==> src/rtl/rand_index_sampler.sv <==
// rand_index_sampler
//   Turns the free-running LFSR word into a uniformly distributed index in
//   [0, limit) for the WalkSAT pick logic. Masked rejection sampling is used:
//   the candidate is the low IDX_W bits of rnd ANDed with the smallest
//   all-ones mask that covers limit-1. A draw at or above limit is rejected
//   and retried. Before every draw the block waits GAP clocks, because the
//   LFSR shifts in only one new bit per clock. After MAX_TRIES rejected draws
//   it folds the last candidate down (cand - limit). That value is always in
//   range, so the block always finishes.
//
// Ports
//   clk          rising-edge clock
//   reset        asynchronous active-low reset
//   rnd          LFSR word; only rnd[IDX_W-1:0] is used
//   req_valid    request strobe
//   req_ready    high in IDLE only; decoded from state alone
//   limit        exclusive upper bound, latched when a request is accepted
//   idx_valid    result valid (DONE state)
//   idx_ready    consumer takes the result
//   idx          sampled index
//   idx_fallback result came from the fold-down path
//   err          limit was 0
module rand_index_sampler #(
  parameter int WIDTH     = 32,
  parameter int IDX_W     = 8,
  parameter int GAP       = 8,
  parameter int MAX_TRIES = 16
) (
  input  logic             clk,
  input  logic             reset,
  input  logic [WIDTH-1:0] rnd,
  input  logic             req_valid,
  output logic             req_ready,
  input  logic [IDX_W-1:0] limit,
  output logic             idx_valid,
  input  logic             idx_ready,
  output logic [IDX_W-1:0] idx,
  output logic             idx_fallback,
  output logic             err
);

  typedef enum logic [1:0] {IDLE, WAIT, SAMPLE, DONE} state_e;

  localparam logic [7:0]       GAP_M1 = 8'(GAP - 1);
  localparam logic [7:0]       MT     = 8'(MAX_TRIES);
  localparam logic [IDX_W-1:0] ONE    = {{(IDX_W-1){1'b0}}, 1'b1};

  state_e           state_q, state_d;
  logic [IDX_W-1:0] lim_q, lim_d, mask_q, mask_d, idx_q, idx_d;
  logic [7:0]       try_q, try_d, gap_q, gap_d;
  logic             fb_q, fb_d, err_q, err_d;

  logic [IDX_W-1:0] lim_m1, mask_c, cand;

  // The upper LFSR bits are deliberately unused.
  if (WIDTH > IDX_W) begin : g_unused
    logic unused_rnd_hi;
    assign unused_rnd_hi = ^rnd[WIDTH-1:IDX_W];
  end

  // Smear the highest set bit of limit-1 downward. This gives the smallest
  // 2^k-1 that is >= limit-1.
  always_comb begin
    lim_m1 = limit - ONE;
    mask_c = lim_m1;
    for (int i = 1; i < IDX_W; i++) mask_c = mask_c | (lim_m1 >> i);
  end

  assign cand = rnd[IDX_W-1:0] & mask_q;

  always_comb begin
    state_d = state_q;
    lim_d   = lim_q;
    mask_d  = mask_q;
    try_d   = try_q;
    gap_d   = gap_q;
    idx_d   = idx_q;
    fb_d    = fb_q;
    err_d   = err_q;
    case (state_q)
      IDLE: if (req_valid) begin
        lim_d  = limit;
        mask_d = mask_c;
        try_d  = '0;
        gap_d  = GAP_M1;
        if (limit == '0) begin
          state_d = DONE;
          idx_d   = '0;
          err_d   = 1'b1;
          fb_d    = 1'b0;
        end else begin
          state_d = WAIT;
        end
      end
      WAIT: begin
        if (gap_q == '0) state_d = SAMPLE;
        else             gap_d   = gap_q - 8'd1;
      end
      SAMPLE: begin
        if (cand < lim_q) begin
          idx_d   = cand;
          fb_d    = 1'b0;
          state_d = DONE;
        end else if (try_q + 8'd1 == MT) begin
          // cand <= mask < 2*lim, so the difference is always below lim.
          idx_d   = cand - lim_q;
          fb_d    = 1'b1;
          state_d = DONE;
        end else begin
          try_d   = try_q + 8'd1;
          gap_d   = GAP_M1;
          state_d = WAIT;
        end
      end
      DONE: if (idx_ready) begin
        state_d = IDLE;
        err_d   = 1'b0;
        fb_d    = 1'b0;
      end
      default: state_d = IDLE;
    endcase
  end

  always_ff @(posedge clk or negedge reset) begin
    if (!reset) begin
      state_q <= IDLE;
      lim_q   <= '0;
      mask_q  <= '0;
      try_q   <= '0;
      gap_q   <= '0;
      idx_q   <= '0;
      fb_q    <= 1'b0;
      err_q   <= 1'b0;
    end else begin
      state_q <= state_d;
      lim_q   <= lim_d;
      mask_q  <= mask_d;
      try_q   <= try_d;
      gap_q   <= gap_d;
      idx_q   <= idx_d;
      fb_q    <= fb_d;
      err_q   <= err_d;
    end
  end

  assign req_ready    = (state_q == IDLE);
  assign idx_valid    = (state_q == DONE);
  assign idx          = idx_q;
  assign idx_fallback = fb_q;
  assign err          = err_q;

endmodule

==> config.mk <==
export PLATFORM = asap7
export DESIGN_NAME = rand_index_sampler
export DESIGN_NICKNAME = d
export VERILOG_FILES = /design/src/rtl/rand_index_sampler.sv
export SDC_FILE = /design/constraint.sdc
export NUM_CORES = 1
export LEC_CHECK = 0
export BUFFER_PORTS_ARGS = -buffer_cell BUFx2_ASAP7_75t_R
export CORE_UTILIZATION = 45
export CORNER = TC
export CTS_CLUSTER_DIAMETER = 5
export DETAILED_ROUTE_END_ITERATION = 10
export HOLD_SLACK_MARGIN = 8.0
export PLACE_DENSITY = 0.65
export RECOVER_POWER = 100
export SKIP_CTS_REPAIR_TIMING = 1
export SYNTH_ARGS = -nofsm -noshare
export SYNTH_HDL_FRONTEND = slang
export SYNTH_SLANG_ARGS = --single-unit
==> constraint.sdc <==
# times in ps, capacitances in fF
create_clock -name clk -period 601 [get_ports clk]
set_clock_uncertainty 20 [all_clocks]
set_input_delay 120.2 -clock clk [delete_from_list [all_inputs] [get_ports clk]]
set_output_delay 120.2 -clock clk [all_outputs]
set_load 1 [all_outputs]
==> results.yml, run 1 <==
clocking:
  clk_path_buf_depth: 2
  clockRootBuffer: "BUFx2"
  clock_sinks: 44
  cts_made_buffers: 5
  clk_latency_ps: 57
  clk_pin_slew_ps: 42
  cts_tree: "built"
  htreeDepth: 2
floorplanning:
  num_rows: 35
  start_util_pct: 46.69
  dieArea_um2: 137.7
  dieHeight_um: 11.73
  dieWidth_um: 11.73
  io_pins: 56
  core_area_um2: 91.34
detailed_routing:
  drcViolationCount: 0
  drt_iter0_markers: 113
  viasPerCell: 6.658
  drtPass1Iterations: 4
  ant_nets: 0
  wirelength_um: 760
  dr_total_vias: 3076
  avgRoutedWirePerCell_um: 1.645
synthesis:
  yosys_warnings: 1
  synthTopCellsByArea: "DFFASRHQNx1, AO21x1, INVx1"
  synth.most_common_cell: "INVx1"
  synthArstFlopShare_pct: 100.0
  synth_common_cells: "INVx1, DFFASRHQNx1, AO21x1"
  avgSynthCellArea_um2: 0.1345
  synth_top_area_share_pct: 39.11
  synth_area_leader_cell: "DFFASRHQNx1"
  syn_inst: 317
  ys.flop_type: "DFFASRHQNx1"
  synth.yosys.seq_area_share_pct: 39.11
  yosys.cell_types.count: 36
  mappedNetlistArea_um2: 42.65
  synth-seq-cells: 44
setup_path:
  critPathKind: "flop to flop"
  worstPathRequired_ps: 616
  cpMaxStageDelayCell: "DFFASRHQNx1"
  crit_fanout: 3
  crit_family: "compound AO/OA/AOI/OAI gates"
  cp_cell_sequence: "AO21x1 > INVx1 > FAx1 > INVx1 > FAx1 > OA211x2 > OA31x2 > XNOR2x2 > OA21x2 > XNOR2x2 > OAI22x1"
  crit_buf_inv: 2
  cp-start-kind: "flop"
  critPathArrivalTime_ps: 445
  max_stage_delay_ps: 83
  end_kind: "flop"
placed_design:
  io_buffers: 31
  dp_hpwl_um: 587.3
  gp_congestion: 0.5266
timing:
  rsz0062_at_grt: "no"
  period_share_pct: 71.44
  worstMarginPinSlew_ps: 191.6
  fin_crit_ps: 429.4
  tns_ps: 0
  slew_violations: 0
  timing.slew.headroom_pct: 40.14
  setup_viol: 0
  hold_viol_final: 0
  max_freq_mhz: 2329
layout:
  diodes: 0
  fillers: 529
  fin_util_pct: 53.54
  regArea_um2: 16.68
  area_delta_synth_final_pct: 14.67
  drive_gt1_share_pct: 29.59
  nets: 437
  multiInputGateArea_um2: 23.11
grt:
  grt_max_degree: 45
  track_usage_pct: 7.080
  grt_pass1_vias: 2833
  overflow: 0
  grt_pass1_wl_um: 1284
hold_path:
  hp-class: "flop to flop"
job:
  drv_cap: 0
pwr:
  power_mw: 0.4843
  power_density_mw_per_mm2: 9904
  p_leak_nw: 32.95
  worst_ir_drop_vdd_mv: 2.409
run_status:
  status: "completed"
## power by group
group          switching [mW]  internal (mW)
combinational           0.143          0.150
clock                  0.0284         0.0178
sequential             0.0318          0.114
total                   0.203          0.281
## layout by cell type, fill, tap and decap left out, drive strengths merged, types with 2 or more instances in the layout
| cell | n |
|---|---|
| XNOR2 | 12 |
| OR2 | 7 |
| OR5 | 3 |
| OA211 | 6 |
| XOR2 | 2 |
| NOR2 | 7 |
| AND2 | 19 |
| AND3 | 19 |
| OAI21 | 5 |
| AO33 | 3 |
| AO221 | 3 |
| DFFASRHQN | 44 |
| OAI22 | 7 |
| OA22 | 3 |
| OR3 | 14 |
| AO32 | 5 |
| AO22 | 3 |
| TIEHI | 44 |
| OA21 | 20 |
| FA | 2 |
| MAJ | 2 |
| INV | 49 |
| AOI21 | 9 |
| AO21 | 35 |
| NAND2 | 12 |
| AND4 | 5 |
| BUF | 39 |
| OR4 | 7 |
## through the flow
stage                     std cells  hold slack, ps  setup WS, ps  cell area [um^2]
after floorplan                 360           34.77         157.8             44.53
after global placement          454           36.80         127.2             48.26
after detailed placement        454           37.40         123.9             48.26
after CTS                       462           34.89         172.6             48.97
after global routing            462           36.74         159.2             48.90
final                           462           34.29         171.6             48.90
## logic make-up (layout without fill, tap and decap cells)
group / count (synthesis) / in the layout / share of synthesized area (%)
other: 1 / 44 / 0.1026
xor gates and xnor gates: 14 / 14 / 5.265
buffers and inverters: 56 / 88 / 6.462
and+or+nand+nor: 95 / 95 / 20.48
adders and majority gates: 4 / 4 / 1.573
DFF: 44 / 44 / 39.11
AOI/OAI and AO/OA: 103 / 103 / 27.01
## flip-flops by register name, indices dropped and copies added (netlist names)
name	flops
gap_q	8
idx	8
lim_q	8
mask_q	8
try_q	8
state_q	2
err	1
idx_fallback	1
## metal layers
metal | wire [um] | track usage, % | share of wire [%]
M5 | 23 | 1.948 | 3.0
M3 | 368 | 13.86 | 48
M7 | 0 | 0 | 0
M6 | 0 | 0 | 0
M4 | 59 | 1.969 | 7.8
M2 | 309 | 16.87 | 41
## worst register-to-register path, stage delays in order (launching register included)
cell and delay (ps):
DFFASRHQNx1 83, AO21x1 34, INVx1 14, FAx1 25, INVx1 23, FAx1 33
OA211x2 50, OA31x2 26, XNOR2x2 29, OA21x2 22, XNOR2x2 35, OAI22x1 13
## cell type report
cell class | count | share of cell area (%)
tap | 70 | 4.174
tie | 44 | 3.936
timing repair buffer | 32 | 4.770
sequential | 44 | 34.11
inverter | 48 | 4.293
clock buffer | 7 | 1.312
clock inverter | 1 | 0.1491
multi-input combinational | 216 | 47.26
## final timing paths
kind / startpoint / endpoint / slack [ps] / depth (start not counted)
worst max register to register: lim_q[0] / idx[5] / 172 / 11
worst min register to register: idx[2] / idx[2] / 34 / 1
worst max-delay path: lim_q[0] / idx[5] / 172 / 11
max in group asynchronous: reset / idx[0] / 446 / 1
worst min-delay path: idx[2] / idx[2] / 34 / 1
min in group asynchronous: reset / lim_q[0] / 76 / 1
No activity file was read; power rests on OpenSTA's default activity.
==> run 2, diff against run 1 <==
==> constraint.sdc (replaced) <==
# times in ps, capacitances in fF
create_clock -name clk -period 400 [get_ports clk]
set_clock_uncertainty 20 [all_clocks]
set_input_delay 80 -clock clk [delete_from_list [all_inputs] [get_ports clk]]
set_output_delay 80 -clock clk [all_outputs]
set_load 1 [all_outputs]
==> results.yml, run 2 (same netlist as run 1, synthesis figures left out) <==
run_status:
  status: "finished, violations left"
  violations: "setup timing"
setup_path:
  cp_cell_sequence: "INVx1 > AO21x1 > INVx2 > FAx1 > BUFx3 > AO22x1 > AO33x2 > AO221x1 > AND2x4 > BUFx3 > AO21x1 > AND3x1"
  cp-start-kind: "flop"
  rr_worst_depth: 12
  end_kind: "flop"
  timing.rr.start: "mask_q[0]"
  cpMaxStageDelayCell: "DFFASRHQNx1"
  rr_endpoint: "try_q[5]"
  critPathArrivalTime_ps: 420
  critPathKind: "flop to flop"
  max_stage_delay_ps: 63
  reg2reg_slack_ps: -1
  crit_fanout: 5
  worstPathRequired_ps: 418
clocking:
  clk_pin_slew_ps: 44
  clk_latency_ps: 56
  clockRootBuffer: "BUFx2"
  clk_path_buf_depth: 2
  cts_made_buffers: 5
  htreeDepth: 2
  cts_tree: "built"
  clock_sinks: 44
hold_path:
  hold_path_end: "state_q[0]"
  hold_depth: 3
  min-delay-start: "idx_ready"
  hp-class: "input port to flop"
timing:
  worstMarginPinSlew_ps: 193.8
  hold_viol_final: 0
  timing.slew.headroom_pct: 39.43
  setup_viol: 4
  fin_crit_ps: 401.4
  hold_ws_ps: 26.14
  period_share_pct: 100.4
  max_freq_mhz: 2491
  slew_violations: 0
  rsz0062_at_grt: "yes"
  finalWorstSetupSlack_ps: -1.418
grt:
  overflow: 0
  grt_max_degree: 45
  grt_pass1_wl_um: 1309
  track_usage_pct: 7.215
  grt_pass1_vias: 2912
pwr:
  p_leak_nw: 36.91
  power_density_mw_per_mm2: 15060
  worst_ir_drop_vdd_mv: 4.079
  power_mw: 0.7745
detailed_routing:
  drcViolationCount: 0
  drt_iter0_markers: 70
  drtPass1Iterations: 2
  avgRoutedWirePerCell_um: 1.612
  wirelength_um: 785
  ant_nets: 0
  dr_total_vias: 3156
  viasPerCell: 6.480
floorplanning:
  dieArea_um2: 137.7
  io_pins: 56
  dieWidth_um: 11.73
  dieHeight_um: 11.73
  num_rows: 35
  core_area_um2: 91.34
  start_util_pct: 46.69
layout:
  area_delta_synth_final_pct: 20.58
  final_cells: 487
  mostFrequentLayoutCell: "INVx1"
  nets: 462
  fillers: 537
  fin_util_pct: 56.30
  most-common-layout-cells: "INVx1, DFFASRHQNx1, TIEHIx1"
  drive_gt1_share_pct: 34.77
  diodes: 0
placed_design:
  placed_cells: 478
  dp_hpwl_um: 614.7
  gp_congestion: 0.5107
  io_buffers: 31
job:
  drv_cap: 0
-- run 2: cell count changes in the layout (fill, tap and decap cells not counted), sizes merged --
cell,change
BUF,+25
-- run 2: worst max-delay path: cells and delay by family, from the launching register on --
| family | cells | cell delay (ps) |
|---|---|---|
| AO/OA/AOI/OAI | 5 | 145 |
| buffers and inverters | 4 | 72 |
| adder cells (fa/ha/maj) | 1 | 28 |
| flip-flops | 1 | 63 |
| AND/OR/NAND/NOR | 2 | 53 |
-- run 2: worst max path at each step --
stage              start       end  slack [ps]  depth (start not counted)
5_1_grt        mask_q[0]    idx[5]         -15                         12
2_1_floorplan     rnd[0]    idx[5]         0.2                         11
3_3_place_gp      rnd[0]    idx[5]         -27                         12
3_5_place_dp      rnd[0]    idx[5]         -31                         12
6_report       mask_q[0]  try_q[5]          -1                         12
4_1_cts        mask_q[0]    idx[5]          -8                         12
-- run 2: routing by layer --
| metal | routed length, um | vias to the layer above | share of wire (%) | track usage [%] |
|---|---|---|---|---|
| M1 | - | 1266 | - | - |
| M2 | 328 | 1748 | 42 | 17.01 |
| M3 | 381 | 120 | 49 | 14.35 |
| M4 | 52 | 22 | 6.6 | 1.999 |
| M5 | 23 | 0 | 2.9 | 1.887 |
| M6 | 0 | 0 | 0 | 0 |
| M7 | 0 | - | 0 | 0 |
-- run 2: final cells by class --
type	count	area [um^2]	share of cell area, %
clock buffers	7	0.6124	1.191
clock inverters	1	0.08748	0.1701
inverters	48	2.114	4.111
multi-input cells	216	23.42	45.53
flip-flops and latches	44	16.68	32.44
well taps	70	2.041	3.969
tie cells	44	1.925	3.743
repair buffers	57	4.549	8.846
-- run 2: through the flow --
stage                     worst slack, ps  instance area (um^2)  setup TNS, ps
after floorplan                    0.2378                 44.53              0
after global placement             -27.35                 50.48         -128.3
after detailed placement           -30.75                 50.48         -139.1
after CTS                          -8.273                 51.18         -11.67
after global routing               -15.42                 51.42         -82.81
final                              -1.418                 51.42         -4.298
-- run 2: report_power, final --
group          switching [mW]  internal (mW)  total (mW)  leakage, nW
sequential             0.0393          0.171       0.210         7.25
clock                  0.0434         0.0248      0.0682        0.750
combinational           0.234          0.262       0.496         28.9
==> run 3, diff against run 2 <==
--- a/config.mk
+++ b/config.mk
@@ -6,6 +6,7 @@
 export NUM_CORES = 1
 export LEC_CHECK = 0
 export BUFFER_PORTS_ARGS = -buffer_cell BUFx2_ASAP7_75t_R
+export CORE_ASPECT_RATIO = 0.9
 export CORE_UTILIZATION = 45
 export CORNER = TC
 export CTS_CLUSTER_DIAMETER = 5
@@ -13,6 +14,7 @@
 export HOLD_SLACK_MARGIN = 8.0
 export PLACE_DENSITY = 0.65
 export RECOVER_POWER = 100
+export SETUP_SLACK_MARGIN = 30.0
 export SKIP_CTS_REPAIR_TIMING = 1
 export SYNTH_ARGS = -nofsm -noshare
 export SYNTH_HDL_FRONTEND = slang
==> results.yml, run 3 (same netlist as run 1, synthesis figures left out) <==
floorplanning:
  io_pins: 56
  dieWidth_um: 12.26
  dieHeight_um: 11.24
  core_area_um2: 90.94
  num_rows: 33
  start_util_pct: 46.90
  dieArea_um2: 137.8
grt:
  grt_max_degree: 45
  overflow: 0
  track_usage_pct: 7.209
  grt_pass1_vias: 2928
  grt_pass1_wl_um: 1305
detailed_routing:
  drt_iter0_markers: 87
  wl_m2_um: 318
  wirelength_um: 798
  avgRoutedWirePerCell_um: 1.656
  m3_length_um: 403
  viasPerCell: 6.751
  dr_wl_m4_um: 59
  ant_nets: 0
  drcViolationCount: 0
  drtPass1Iterations: 4
  dr_total_vias: 3254
clocking:
  clock_sinks: 44
  cts_made_buffers: 5
  cts_tree: "built"
  clk_latency_ps: 56
  htreeDepth: 2
  clockRootBuffer: "BUFx2"
  clk_pin_slew_ps: 42
  clk_path_buf_depth: 2
timing:
  finalWorstSetupSlack_ps: 0.5740
  rsz0062_at_grt: "yes"
  period_share_pct: 99.86
  tns_ps: 0
  fin_crit_ps: 399.4
  setup_viol: 0
  hold_viol_final: 0
  hold_ws_ps: 27.51
  worstMarginPinSlew_ps: 198.7
  timing.slew.headroom_pct: 37.91
  max_freq_mhz: 2504
  slew_violations: 0
hold_path:
  hp-class: "input port to flop"
layout:
  area_delta_synth_final_pct: 21.95
  diodes: 0
  nets: 462
  fin_util_pct: 57.19
  mostFrequentLayoutCell: "INVx1"
  most-common-layout-cells: "INVx1, DFFASRHQNx1, TIEHIx1"
  fillers: 526
  drive_gt1_share_pct: 36.06
run_status:
  status: "completed"
placed_design:
  gp_congestion: 0.5366
  dp_hpwl_um: 615.3
  io_buffers: 31
  place_ws_ps: -31.24
setup_path:
  end_kind: "flop"
  crit_fanout: 7
  cp-start-kind: "flop"
  cpMaxStageDelayCell: "DFFASRHQNx1"
  crit_buf_inv: 3
  critPathArrivalTime_ps: 417
  critPathKind: "flop to flop"
  max_stage_delay_ps: 65
  cp_cell_sequence: "INVx2 > AO21x1 > INVx1 > FAx1 > BUFx3 > AO22x2 > AO33x2 > AO221x1 > AND2x4 > OR4x1 > OAI21x1"
  crit_family: "compound AO/OA/AOI/OAI gates"
  worstPathRequired_ps: 418
pwr:
  power_density_mw_per_mm2: 15260
  worst_ir_drop_vdd_mv: 6.787
  p_leak_nw: 38.13
  power_mw: 0.7938
job:
  drv_cap: 0
## run 3: final timing paths
| check | endpoint | cells past startpoint | slack [ps] | start |
|---|---|---|---|---|
| hold reg to reg | idx[3] | 1 | 34 | idx[3] |
| hold / removal | state_q[0] | 3 | 28 | idx_ready |
| setup reg to reg | idx_fallback | 11 | 0.6 | mask_q[0] |
| setup / recovery | idx_fallback | 11 | 0.6 | mask_q[0] |
| max in group asynchronous | gap_q[0] | 1 | 284 | reset |
| min in group asynchronous | mask_q[7] | 1 | 36 | reset |
## run 3: tightest hold or removal path: cells and delay by family
family,cells,cell delay (ps)
buffers and inverters,2,24
AO/OA/AOI/OAI,1,23
## run 3: cell type report
type / instances / area, um^2 / share of cell area (%)
well taps: 66 / 1.925 / 3.701
repair buffers: 57 / 4.841 / 9.308
multi-input cells: 216 / 23.87 / 45.89
flip-flops and latches: 44 / 16.68 / 32.07
clock inverters: 1 / 0.08748 / 0.1682
tie cells: 44 / 1.925 / 3.701
clock buffers: 6 / 0.5686 / 1.093
inverters: 48 / 2.114 / 4.065
## run 3: per-layer routing
| metal | vias to the layer above | part of all wire (%) | GRT usage [%] |
|---|---|---|---|
| M1 | 1264 | - | - |
| M2 | 1833 | 40 | 16.49 |
| M3 | 136 | 51 | 14.81 |
| M4 | 21 | 7.4 | 2.059 |
| M5 | 0 | 2.1 | 1.752 |
| M6 | 0 | 0 | 0 |
| M7 | - | 0 | 0 |
## run 3: power breakdown
group	internal [mW]	leakage [nW]	switching, mW
clock	0.0245	0.750	0.0421
combinational	0.272	30.1	0.248
sequential	0.171	7.25	0.0362
total	0.467	38.1	0.326
## run 3: through the flow
stage | instances | instance area (um^2)
final | 482 | 52.01
after global routing | 482 | 52.01
after CTS | 479 | 50.91
after detailed placement | 472 | 50.26
after global placement | 472 | 50.26
after floorplan | 360 | 44.66
